## src/rtl/gcd_pkg.sv

```systemverilog
// Shared constants and types for the GCD operand dispatcher.
// TIMEOUT_CYC is only consumed when GCD_DISPATCH_TIMEOUT_EN is defined.
package gcd_pkg;

    localparam int GCD_W = 8;
    localparam logic [7:0] TIMEOUT_CYC = 8'd200;

    typedef enum logic [1:0] {
        ST_IDLE,
        ST_ISSUE,
        ST_WAIT_CLR,
        ST_WAIT_DONE
    } disp_state_e;

    // gcd(0,x)=x and gcd(0,0)=0, so a zero-operand job resolves to the OR of its operands
    function automatic logic [GCD_W-1:0] zero_bypass_res(input logic [GCD_W-1:0] u,
                                                         input logic [GCD_W-1:0] v);
        return u | v;
    endfunction

endpackage

```

## src/rtl/gcd_dispatch_if.sv

```systemverilog
// Request, core-load and result signals of the GCD dispatcher.
// timeout_err exists only when GCD_DISPATCH_TIMEOUT_EN is defined.
interface gcd_dispatch_if #(
    parameter int TAG_W = 4
);
    logic             in_valid;
    logic             in_ready;
    logic [7:0]       in_u;
    logic [7:0]       in_v;
    logic [TAG_W-1:0] in_tag;
    logic [7:0]       core_u;
    logic [7:0]       core_v;
    logic             core_ld;
    logic [7:0]       core_res;
    logic             core_done;
    logic             out_valid;
    logic             out_ready;
    logic [7:0]       out_res;
    logic [TAG_W-1:0] out_tag;
    logic             out_zero;
    logic             busy;
`ifdef GCD_DISPATCH_TIMEOUT_EN
    logic             timeout_err;

    modport slave (
        input  in_valid, in_u, in_v, in_tag, core_res, core_done, out_ready,
        output in_ready, core_u, core_v, core_ld, out_valid, out_res, out_tag, out_zero,
        output busy, timeout_err
    );
    modport master (
        output in_valid, in_u, in_v, in_tag, core_res, core_done, out_ready,
        input  in_ready, core_u, core_v, core_ld, out_valid, out_res, out_tag, out_zero,
        input  busy, timeout_err
    );
`else
    modport slave (
        input  in_valid, in_u, in_v, in_tag, core_res, core_done, out_ready,
        output in_ready, core_u, core_v, core_ld, out_valid, out_res, out_tag, out_zero,
        output busy
    );
    modport master (
        output in_valid, in_u, in_v, in_tag, core_res, core_done, out_ready,
        input  in_ready, core_u, core_v, core_ld, out_valid, out_res, out_tag, out_zero,
        input  busy
    );
`endif
endinterface

```

## src/rtl/gcd_req_fifo.sv

```systemverilog
// Request FIFO for the GCD dispatcher: DEPTH entries (power of 2), show-ahead head.
// Pointers carry one extra wrap bit so full and empty are distinguishable.
module gcd_req_fifo #(
    parameter int DEPTH = 4,
    parameter int W     = 20
) (
    input  logic         clk,
    input  logic         resetb,
    input  logic         push_i,
    input  logic [W-1:0] din_i,
    input  logic         pop_i,
    output logic [W-1:0] dout_o,
    output logic         empty_o,
    output logic         full_o
);
    localparam int AW = $clog2(DEPTH);

    logic [AW:0]  wr_q;
    logic [AW:0]  rd_q;
    logic [W-1:0] mem_q [DEPTH];

    always_ff @(posedge clk or negedge resetb) begin
        if (!resetb) begin
            wr_q <= '0;
            rd_q <= '0;
        end else begin
            if (push_i) wr_q <= wr_q + 1'b1;
            if (pop_i)  rd_q <= rd_q + 1'b1;
        end
    end

    // Storage needs no reset: the pointers alone define which entries are live
    always_ff @(posedge clk) begin
        if (push_i) mem_q[wr_q[AW-1:0]] <= din_i;
    end

    assign dout_o  = mem_q[rd_q[AW-1:0]];
    assign empty_o = (wr_q == rd_q);
    assign full_o  = (wr_q[AW] != rd_q[AW]) && (wr_q[AW-1:0] == rd_q[AW-1:0]);

endmodule

```

## src/rtl/gcd_dispatch.sv

```systemverilog
// Feeds queued (u,v,tag) jobs to the 8-bit binary GCD core one at a time and returns results in order.
// Optional watchdog enabled by defining GCD_DISPATCH_TIMEOUT_EN (adds bus.timeout_err).
module gcd_dispatch
    import gcd_pkg::*;
#(
    parameter int DEPTH = 4,
    parameter int TAG_W = 4
) (
    input  logic          clk,
    input  logic          resetb,
    gcd_dispatch_if.slave bus
);
    localparam int FW = 2 * GCD_W + TAG_W;

    logic [FW-1:0]    fifo_din;
    logic [FW-1:0]    fifo_dout;
    logic             fifo_empty;
    logic             fifo_full;
    logic             fifo_push;
    logic             fifo_pop;
    logic [GCD_W-1:0] head_u;
    logic [GCD_W-1:0] head_v;
    logic [TAG_W-1:0] head_tag;
    logic             head_zero;

    disp_state_e      state_q, state_d;
    logic [GCD_W-1:0] core_u_q, core_v_q;
    logic [TAG_W-1:0] job_tag_q;
    logic             out_valid_q, out_valid_d;
    logic [GCD_W-1:0] out_res_q, out_res_d;
    logic [TAG_W-1:0] out_tag_q, out_tag_d;
    logic             out_zero_q, out_zero_d;
    logic             core_ld;

    logic             slot_free;
    logic             fire_byp;
    logic             fire_issue;
    logic             fire_done;
    logic             fire_to;

    assign fifo_push = bus.in_valid && !fifo_full;
    assign fifo_din  = {bus.in_tag, bus.in_u, bus.in_v};

    gcd_req_fifo #(
        .DEPTH (DEPTH),
        .W     (FW)
    ) u_fifo (
        .clk     (clk),
        .resetb  (resetb),
        .push_i  (fifo_push),
        .din_i   (fifo_din),
        .pop_i   (fifo_pop),
        .dout_o  (fifo_dout),
        .empty_o (fifo_empty),
        .full_o  (fifo_full)
    );

    assign head_v    = fifo_dout[GCD_W-1:0];
    assign head_u    = fifo_dout[2*GCD_W-1:GCD_W];
    assign head_tag  = fifo_dout[FW-1:2*GCD_W];
    assign head_zero = (head_u == '0) || (head_v == '0);

    assign slot_free  = !out_valid_q || bus.out_ready;
    assign fire_byp   = (state_q == ST_IDLE) && !fifo_empty && head_zero && slot_free;
    assign fire_issue = (state_q == ST_IDLE) && !fifo_empty && !head_zero;
    assign fire_done  = (state_q == ST_WAIT_DONE) && bus.core_done && slot_free;
    assign fifo_pop   = fire_byp || fire_issue;

`ifdef GCD_DISPATCH_TIMEOUT_EN
    logic [7:0] wd_q;
    logic       timeout_err_q;
    logic       waiting;

    assign waiting = (state_q == ST_WAIT_CLR) || (state_q == ST_WAIT_DONE);
    // A genuine completion in the same cycle wins over the watchdog
    assign fire_to = waiting && (wd_q == TIMEOUT_CYC - 8'd1) && slot_free && !fire_done;

    always_ff @(posedge clk or negedge resetb) begin
        if (!resetb) begin
            wd_q          <= '0;
            timeout_err_q <= 1'b0;
        end else begin
            if (state_q == ST_ISSUE)
                wd_q <= '0;
            else if (waiting && wd_q != TIMEOUT_CYC - 8'd1)
                wd_q <= wd_q + 8'd1;
            if (fire_to) timeout_err_q <= 1'b1;
        end
    end

    assign bus.timeout_err = timeout_err_q;
`else
    assign fire_to = 1'b0;
`endif

    always_ff @(posedge clk or negedge resetb) begin
        if (!resetb) state_q <= ST_IDLE;
        else         state_q <= state_d;
    end

    always_comb begin
        state_d = state_q;
        case (state_q)
            ST_IDLE:      if (fire_issue) state_d = ST_ISSUE;
            ST_ISSUE:     state_d = ST_WAIT_CLR;
            ST_WAIT_CLR: begin
                // done still high here belongs to the previous job
                if (fire_to)             state_d = ST_IDLE;
                else if (!bus.core_done) state_d = ST_WAIT_DONE;
            end
            ST_WAIT_DONE: if (fire_done || fire_to) state_d = ST_IDLE;
            default:      state_d = ST_IDLE;
        endcase
    end

    always_comb begin
        core_ld = (state_q == ST_ISSUE);
    end

    always_comb begin
        out_valid_d = out_valid_q && !bus.out_ready;
        out_res_d   = out_res_q;
        out_tag_d   = out_tag_q;
        out_zero_d  = out_zero_q;
        if (fire_byp) begin
            out_valid_d = 1'b1;
            out_res_d   = zero_bypass_res(head_u, head_v);
            out_tag_d   = head_tag;
            out_zero_d  = 1'b1;
        end else if (fire_done) begin
            out_valid_d = 1'b1;
            out_res_d   = bus.core_res;
            out_tag_d   = job_tag_q;
            out_zero_d  = 1'b0;
        end else if (fire_to) begin
            out_valid_d = 1'b1;
            out_res_d   = '0;
            out_tag_d   = job_tag_q;
            out_zero_d  = 1'b0;
        end
    end

    always_ff @(posedge clk or negedge resetb) begin
        if (!resetb) begin
            core_u_q    <= '0;
            core_v_q    <= '0;
            job_tag_q   <= '0;
            out_valid_q <= 1'b0;
            out_res_q   <= '0;
            out_tag_q   <= '0;
            out_zero_q  <= 1'b0;
        end else begin
            // Operands stay put until the next issue; the core samples them after ld
            if (fire_issue) begin
                core_u_q  <= head_u;
                core_v_q  <= head_v;
                job_tag_q <= head_tag;
            end
            out_valid_q <= out_valid_d;
            out_res_q   <= out_res_d;
            out_tag_q   <= out_tag_d;
            out_zero_q  <= out_zero_d;
        end
    end

    assign bus.in_ready  = !fifo_full;
    assign bus.core_u    = core_u_q;
    assign bus.core_v    = core_v_q;
    assign bus.core_ld   = core_ld;
    assign bus.out_valid = out_valid_q;
    assign bus.out_res   = out_res_q;
    assign bus.out_tag   = out_tag_q;
    assign bus.out_zero  = out_zero_q;
    assign bus.busy      = !fifo_empty || (state_q != ST_IDLE) || out_valid_q;

endmodule

```

## src/flat_wrapper.sv

```systemverilog
// flat-port wrapper written by rule: the top's interface ports become plain ports
module gcd_dispatch_flat import gcd_pkg::*;
#(
    parameter int DEPTH = 4,
    parameter int TAG_W = 4
)
  (clk, resetb, bus_in_valid, bus_in_u, bus_in_v, bus_in_tag, bus_core_res, bus_core_done, bus_out_ready, bus_in_ready, bus_core_u, bus_core_v, bus_core_ld, bus_out_valid, bus_out_res, bus_out_tag, bus_out_zero, bus_busy);
  gcd_dispatch_if #(.TAG_W(TAG_W)) bus_i ();
  input  logic clk;
  input  logic resetb;
  input wire logic [$bits(bus_i.in_valid)-1:0] bus_in_valid;
  input wire logic [$bits(bus_i.in_u)-1:0] bus_in_u;
  input wire logic [$bits(bus_i.in_v)-1:0] bus_in_v;
  input wire logic [$bits(bus_i.in_tag)-1:0] bus_in_tag;
  input wire logic [$bits(bus_i.core_res)-1:0] bus_core_res;
  input wire logic [$bits(bus_i.core_done)-1:0] bus_core_done;
  input wire logic [$bits(bus_i.out_ready)-1:0] bus_out_ready;
  output wire logic [$bits(bus_i.in_ready)-1:0] bus_in_ready;
  output wire logic [$bits(bus_i.core_u)-1:0] bus_core_u;
  output wire logic [$bits(bus_i.core_v)-1:0] bus_core_v;
  output wire logic [$bits(bus_i.core_ld)-1:0] bus_core_ld;
  output wire logic [$bits(bus_i.out_valid)-1:0] bus_out_valid;
  output wire logic [$bits(bus_i.out_res)-1:0] bus_out_res;
  output wire logic [$bits(bus_i.out_tag)-1:0] bus_out_tag;
  output wire logic [$bits(bus_i.out_zero)-1:0] bus_out_zero;
  output wire logic [$bits(bus_i.busy)-1:0] bus_busy;
  assign bus_i.in_valid = bus_in_valid;
  assign bus_i.in_u = bus_in_u;
  assign bus_i.in_v = bus_in_v;
  assign bus_i.in_tag = bus_in_tag;
  assign bus_i.core_res = bus_core_res;
  assign bus_i.core_done = bus_core_done;
  assign bus_i.out_ready = bus_out_ready;
  assign bus_in_ready = bus_i.in_ready;
  assign bus_core_u = bus_i.core_u;
  assign bus_core_v = bus_i.core_v;
  assign bus_core_ld = bus_i.core_ld;
  assign bus_out_valid = bus_i.out_valid;
  assign bus_out_res = bus_i.out_res;
  assign bus_out_tag = bus_i.out_tag;
  assign bus_out_zero = bus_i.out_zero;
  assign bus_busy = bus_i.busy;
  gcd_dispatch #(.DEPTH(DEPTH), .TAG_W(TAG_W)) u_core (.clk(clk), .resetb(resetb), .bus(bus_i));
endmodule
```

## config.mk

```make
export PLATFORM = asap7
export DESIGN_NAME = gcd_dispatch_flat
export DESIGN_NICKNAME = d
export VERILOG_FILES = /design/src/rtl/gcd_pkg.sv /design/src/rtl/gcd_dispatch_if.sv /design/src/rtl/gcd_req_fifo.sv /design/src/rtl/gcd_dispatch.sv /design/src/flat_wrapper.sv
export SDC_FILE = /design/constraint.sdc
export NUM_CORES = 1
export LEC_CHECK = 0
export BUFFER_PORTS_ARGS = -buffer_cell BUFx2_ASAP7_75t_R
export CAP_MARGIN = 25
export CORE_ASPECT_RATIO = 0.7
export CORE_MARGIN = 1
export CORE_UTILIZATION = 55
export CORNER = BC
export DETAILED_ROUTE_END_ITERATION = 12
export GPL_ROUTABILITY_DRIVEN = 0
export PLACE_DENSITY = 0.76
export RECOVER_POWER = 25
export SLEW_MARGIN = 20
export SYNTH_ARGS = -nofsm -noshare
export SYNTH_HDL_FRONTEND = slang
export SYNTH_SLANG_ARGS = --single-unit
```

## constraint.sdc

```tcl
# times in ps, capacitances in fF
create_clock -name clk -period 420 [get_ports clk]
set_input_delay 21 -clock clk [delete_from_list [all_inputs] [get_ports clk]]
set_output_delay 21 -clock clk [all_outputs]
set_load 2 [all_outputs]
```

==> summary.md, run 1 <==
| Metric | Value |
|---|---|
| Rows | 39 |
| Register bit total from synthesis | around 120 |
| Hold WS | approximately 1.8 ps |
| FF-to-FF setup slack | roughly 90 ps |
| Clk buf depth | 2 |
| Via count of the first global-routing pass | between 5000 and 6000 |
| Register area | between 30 and 40 µm² |
| M2 Wirelength | approximately 700 µm |
| Crit-path most repeated cell | OR4x1 |
| Final core occ | 0.664 |
| Die Ht | around 13 µm |
| Total global-route track usage | 0.0978 |
| CP max-delay cell | AO21x1 |
| CTS buffer count | 17 |
| CP Max Fanout | 60 |
| Synth top area share | 0.261 |
| Cell variety after synth | 34 |
| Slew Limit Fails | 0 |
| Final worst path period need | 329 ps |
| Skew-Pair Late Insertion Delay | about 61 ps |
| Seq/Total Area, Yosys | 0.440 |
| Ratio of cells with drive above 1 in the final layout | 0.310 |
| Worst rel slew slack | 0.529 |
| Chip width | roughly 17 µm |
| Sink Count | between 100 and 150 |
| Core area | 160 µm² |
| Highest routed layer | M5 |
| PortBufs | 65 |
| Peak VDD IR | between 8000 and 9000 µV |
| Final WL | 1.70 mm |
| Area of the multi-input gates | between 40 and 50 µm² |
| CP bufs+invs | 1 |
| Min-delay src | bus_in_v[7] |
| CP required | roughly 460 ps |
| Status | finished, final reports clean |
| Setup Viol. Count Final | 0 |
| Worst slew pin tran | approximately 150 ps |
| CTS tree | done |
| Mapped Area | ~90 µm² |
| Max stage delay on crit path | 68 ps |
| I/O Pins | 66 |
| Final Power | 2.76 mW |
| Antenna Nets Post-Route | 0 |
| R2r startpoint | u_core.u_fifo.rd_q[1] |
| First-pass GRT wire length | 2.81 mm |
| Routed WL per cell | 1.82 µm |
| Ys async rst share | 0.344 |
| Post_cts resized | 0 |
| Ranking of synthesized cells by area | DFFHQNx1 26%, DFFASRHQNx1 18%, NOR2x1 11% |
| Syn-to-layout area delta | 18.9% |
| Setup CP Type | reg -> reg |
| Startpoint class of the critical path | flop |
| CP endpoint kind | flop |
| Final nets | approximately 880 |
| Pin count of the biggest net entering global routing | 61 |
| List of most frequent post-synthesis cells | 113 x NOR2x1, 90 x AO21x1, 81 x INVx1, 80 x DFFHQNx1, 52 x NAND2x1 |
| M3 routed WL | roughly 810 µm |
| Area leader, netlist | DFFHQNx1 |
| Antenna Cells | 0 |
| Setup TNS | 0 ps |
| Initial detailed-routing violation count | 131 |
| Hold path depth | 4 |
| Most frequent cell after synthesis | NOR2x1 |
| Initial Utilization | 0.559 |
| Peak Freq | slightly above 3000 MHz |
| Worst-path clk slew | 10 ps |
| Leak Pwr | just under 60 nW |
| Clk_skew | between 3 and 4 ps |
| Main synth FF type | DFFHQNx1 |
| Worst path cell trace | BUFx6f -> NAND2x1 -> OA211x2 -> OR4x1 -> OR4x1 -> AO21x1 -> NAND3x1 |
| M4 WL | about 150 µm |
| DR DRC count | 0 |
| Via density | 6.85 |
| Hold Path Class | in -> reg |
| Mean Syn Cell Area | 0.133 µm² |
| RSZ-0062 raised after global routing | no |
| Vias | approximately 6400 |
| Reg-to-reg endpoint | u_core.bus.out_valid |
| Max_cap viols | 0 |
| Reg2Reg Depth | 7 |
| CP Data Arrival Time | approximately 370 ps |
| H-tree Lvls | 4 |
| Pre-antenna DRT Iters | 4 |
| Crit path max-delay family | simple AND/OR/NAND/NOR gates |
| YS warnings | 1 |
| Min-Delay Endpoint | u_core.u_fifo.mem_q[3][7] |
| Pre-CTS WS | roughly 110 ps |
| PwrDens | 26000 nW/µm² |
| Period utilization | 0.783 |
| Final WS setup | 91.0 ps |
| Syn Inst Count | around 670 |
| # fillers | between 700 and 800 |
| GR Overflow Total | 0 |
| Root Driver | BUFx4 |
| Die ar. | ~220 µm² |
| CP startpoint | u_core.u_fifo.rd_q[1] |
| Final hold viol count | 0 |
| HPWL after detailed placement | 1.17 mm |
cells by family (layout without fill, tap and decap cells):
| logic type | count (synthesis) | after routing | synth area share |
|---|---|---|---|
| AO/OA/AOI/OAI | 188 | 188 | 0.230 |
| XOR/XNOR | 6 | 6 | 0.0108 |
| buffers and inverters | 131 | 275 | 0.0888 |
| flip-flops | 122 | 122 | 0.440 |
| other | 1 | 42 | 0.000490 |
| AND/OR/NAND/NOR | 223 | 223 | 0.230 |
through the flow:
step / cell area, µm² / cells
after floorplan: 91.1 / 712
after global placement: 94.9 / 818
after detailed placement: 94.9 / 818
after CTS: 105 / 925
after global routing: 106 / 934
final: 106 / 934
report_power, final:
group,total [mW],switching (mW),leakage [nW],internal [mW]
clock network,0.484,0.170,4.54,0.314
logic,1.25,0.639,36.3,0.615
registers,1.02,0.181,17.5,0.837
total,2.76,0.990,58.3,1.77
cells in the final DEF, fill, tap and decap left out, drive strengths merged, types with 5 or more instances in the layout:
cell	n
BUF	192
NOR2	113
AO21	90
INV	83
DFFHQN	80
NAND2	52
DFFASRHQN	42
TIEHI	42
OA211	40
AOI21	29
AND4	21
AOI211	12
OR4	11
AND2	9
OA21	6
AND3	6
NAND3	5
layout make-up:
| cell class | count | share of cell area |
|---|---|---|
| clock buffer | 30 | 0.0467 |
| clock inverter | 1 | 0.000687 |
| sequential | 122 | 0.370 |
| inverter | 82 | 0.0339 |
| multi-input combinational | 417 | 0.396 |
| tie | 42 | 0.0173 |
| timing repair buffer | 162 | 0.114 |
| tap | 78 | 0.0214 |
worst min-delay path: stages:
cell and delay (ps):
BUFx2 10, BUFx2 12, BUFx2 15, AO21x1 16
flip-flops by register name (all words and copies together), names as in the netlist:
name                  count
u_core.bus.out_zero       1
u_core.u_fifo.mem_q      80
u_core.job_tag_q          4
u_core.state_q            2
u_core.bus.out_tag        4
u_core.bus.core_v         8
u_core.bus.core_u         8
u_core.bus.out_valid      1
u_core.u_fifo.wr_q        3
u_core.bus.out_res        8
u_core.u_fifo.rd_q        3
how the worst max path moves through the flow:
| stage | cells past startpoint | to |
|---|---|---|
| global route | 7 | u_core.bus.out_valid |
| floorplan | 9 | u_core.u_fifo.rd_q[0] |
| detailed placement | 7 | u_core.bus.out_valid |
| finish | 7 | u_core.bus.out_valid |
| CTS | 7 | u_core.bus.out_valid |
| global placement | 7 | u_core.bus.out_valid |
per-layer routing:
metal,vias up,GRT usage
M7,-,0
M6,0,0
M5,0,0.0308
M4,67,0.0261
M3,376,0.184
M2,3426,0.241
M1,2526,-
repair_timing:
item,4_1_cts,5_1_grt
hold endpoints to repair,134,16
hold buffers,76,9
setup buffers,0,0
setup endpoints to repair,0,0
(Power assumes the default switching activity.)
==> run 2, diff against run 1 <==
Settings changed: CORE_UTILIZATION 55 to 54, PLACE_DENSITY 0.76 to 0.77.
Clock period 420 ps to 268 ps, I/O delays scaled along.
==> summary.md, run 2 (same netlist as run 1, synthesis figures left out) <==
| Metric | Value |
|---|---|
| Status | finished, violations left |
| Failing checks | setup timing |
| PortBufs | 65 |
| First-pass GRT wire length | around 3 mm |
| Syn-to-layout area delta | 26.9% |
| Vias | roughly 6700 |
| Ratio of cells with drive above 1 in the final layout | 0.358 |
| Antenna Nets Post-Route | 0 |
| Pre-CTS WS | -3.49 ps |
| Via density | about 6.7 |
| Peak Freq | 3680 MHz |
| PwrDens | approximately 40000 nW/µm² |
| Hold Path Class | in -> reg |
| Initial Utilization | 0.553 |
| Chip width | 17.4 µm |
| Leak Pwr | just under 70 nW |
| CP startpoint | u_core.u_fifo.rd_q[1] |
| DR DRC count | 0 |
| I/O Pins | between 60 and 70 |
| CP bufs+invs | 4 |
| Final hold viol count | 0 |
| Final core occ | 0.702 |
| Clk pwr share | 0.177 |
| Total global-route track usage | 0.101 |
| H-tree Lvls | 4 |
| Final worst path period need | approximately 270 ps |
| Period utilization | 1.01 |
| Clk_skew | 4.47 ps |
| Pre-antenna DRT Iters | 4 |
| CTS buffer count | 17 |
| Final WS setup | -3.81 ps |
| Sw Share | 0.356 |
| Final nets | 938 |
| Max FFs per register | 80 |
| Max stage delay on crit path | ~48 ps |
| Crit path max-delay family | simple AND/OR/NAND/NOR gates |
| Startpoint class of the critical path | flop |
| R2r startpoint | u_core.u_fifo.rd_q[1] |
| Clk buf depth | 2 |
| Reg-to-reg endpoint | u_core.u_fifo.rd_q[0] |
| Die ar. | ~220 µm² |
| CP required | 314 ps |
| Routed WL per cell | between 1.5 and 2 µm |
| Slew Limit Fails | 0 |
| Root Driver | BUFx4 |
| Initial detailed-routing violation count | about 240 |
| Setup CP Type | reg -> reg |
| HPWL after detailed placement | 1.23 mm |
| CP Max Fanout | 16 |
| Via count of the first global-routing pass | 6159 |
| Peak VDD IR | roughly 16000 µV |
| Setup Viol. Count Final | 17 |
| CP endpoint kind | flop |
| Sink Count | around 120 |
| CTS tree | done |
| Worst path cell trace | BUFx6f -> BUFx4f -> OA211x2 -> OR4x1 -> OR4x1 -> BUFx10 -> BUFx6f -> NAND3x1 -> AND3x2 |
| Antenna Cells | 0 |
| Core area | between 150 and 200 µm² |
| Commonest non-fill, non-tap cell in the layout | BUFx2 |
| Combinational Power Share | 0.475 |
| Max_cap viols | 0 |
| RSZ-0062 raised after global routing | yes |
| Pin count of the biggest net entering global routing | 43 |
| NetSw | roughly 1.6 mW |
| Sequential Power Share | 0.349 |
| End of the critical path | u_core.u_fifo.rd_q[0] |
| CP Data Arrival Time | between 300 and 400 ps |
| Worst rel slew slack | 0.552 |
| Worst slew pin tran | about 140 ps |
| Power Internal | between 2 and 3 mW |
| Rows | 39 |
| Crit path depth | 9 |
| FF-to-FF setup slack | -4 ps |
| Die Ht | ~13 µm |
| CP max-delay cell | DFFASRHQNx1 |
| Commonest cells after routing, fill and taps aside | 179 x BUFx2, 113 x NOR2x1, 89 x AO21x1 |
| Reg2Reg Depth | 9 |
| GR Overflow Total | 0 |
| Final WL | between 1.5 and 2 mm |
| Worst-path clk slew | roughly 11 ps |
| Skew-Pair Late Insertion Delay | 62 ps |
[run 2: final cells by class]
type	count	area [µm²]
fillers	784	48.2
multi-input cells	417	42.1
flip-flops and latches	122	39.2
repair buffers	223	18.9
clock buffers	29	5.19
inverters	82	3.60
well taps	78	2.27
tie cells	42	1.84
clock inverters	3	0.219
[run 2: metrics by stage]
stage                     hold slack [ps]  cells  power [mW]  TNS, ps  cell area, µm²
after floorplan                     -3.50    712        3.26        0            91.1
after global placement               32.2    841        3.57    -1.82            97.6
after detailed placement             32.3    841        3.60    -5.58            97.6
after CTS                          0.0347    984        4.52        0             111
after global routing                0.548    996        4.72     -152             113
final                                1.29    996        4.59    -33.6             113
[run 2: how the worst min path moves through the flow]
stage | from | to | slack [ps] | depth (start not counted)
after CTS | bus_core_res[6] | u_core.bus.out_res[6] | 0.03 | 6
after detailed placement | bus_in_valid | u_core.u_fifo.wr_q[0] | 32 | 3
after floorplan | resetb | u_core.bus.core_u[0] | -4 | 0
final | bus_core_res[0] | u_core.bus.out_res[0] | 1 | 6
after global routing | resetb | u_core.state_q[1] | 0.5 | 3
after global placement | bus_in_valid | u_core.u_fifo.wr_q[0] | 32 | 3
[run 2: repair_timing]
item | in CTS | in global routing
hold buffers | 111 | 0
hold endpoints to repair | 136 | 0
endpoints found under the setup margin | 19 | 51
gates cloned | 0 | 7
setup buffers | 0 | 5
gates resized for setup | 5 | 20
pin swaps | 0 | 6
[run 2: layer usage]
metal / vias up / wire length [µm] / track usage
M7: - / 0 / 0
M2: 3575 / 728 / 0.242
M4: 51 / 182 / 0.0269
M5: 0 / 49 / 0.0322
M1: 2648 / - / -
M6: 0 / 0 / 0
M3: 380 / 899 / 0.194
[run 2: power groups by stage]
stage,Clock [mW],Combinational [mW],Sequential [mW]
after floorplan,0,1.68,1.58
after global placement,0,1.96,1.61
after detailed placement,0,1.99,1.61
after CTS,0.812,2.11,1.60
after global routing,0.835,2.27,1.62
final,0.811,2.18,1.60
[run 2: worst min-delay path, delay by kind of cell]
family	cells	cell delay, ps
buf+inv	3	35
simple gates	1	7
compound gates	2	18
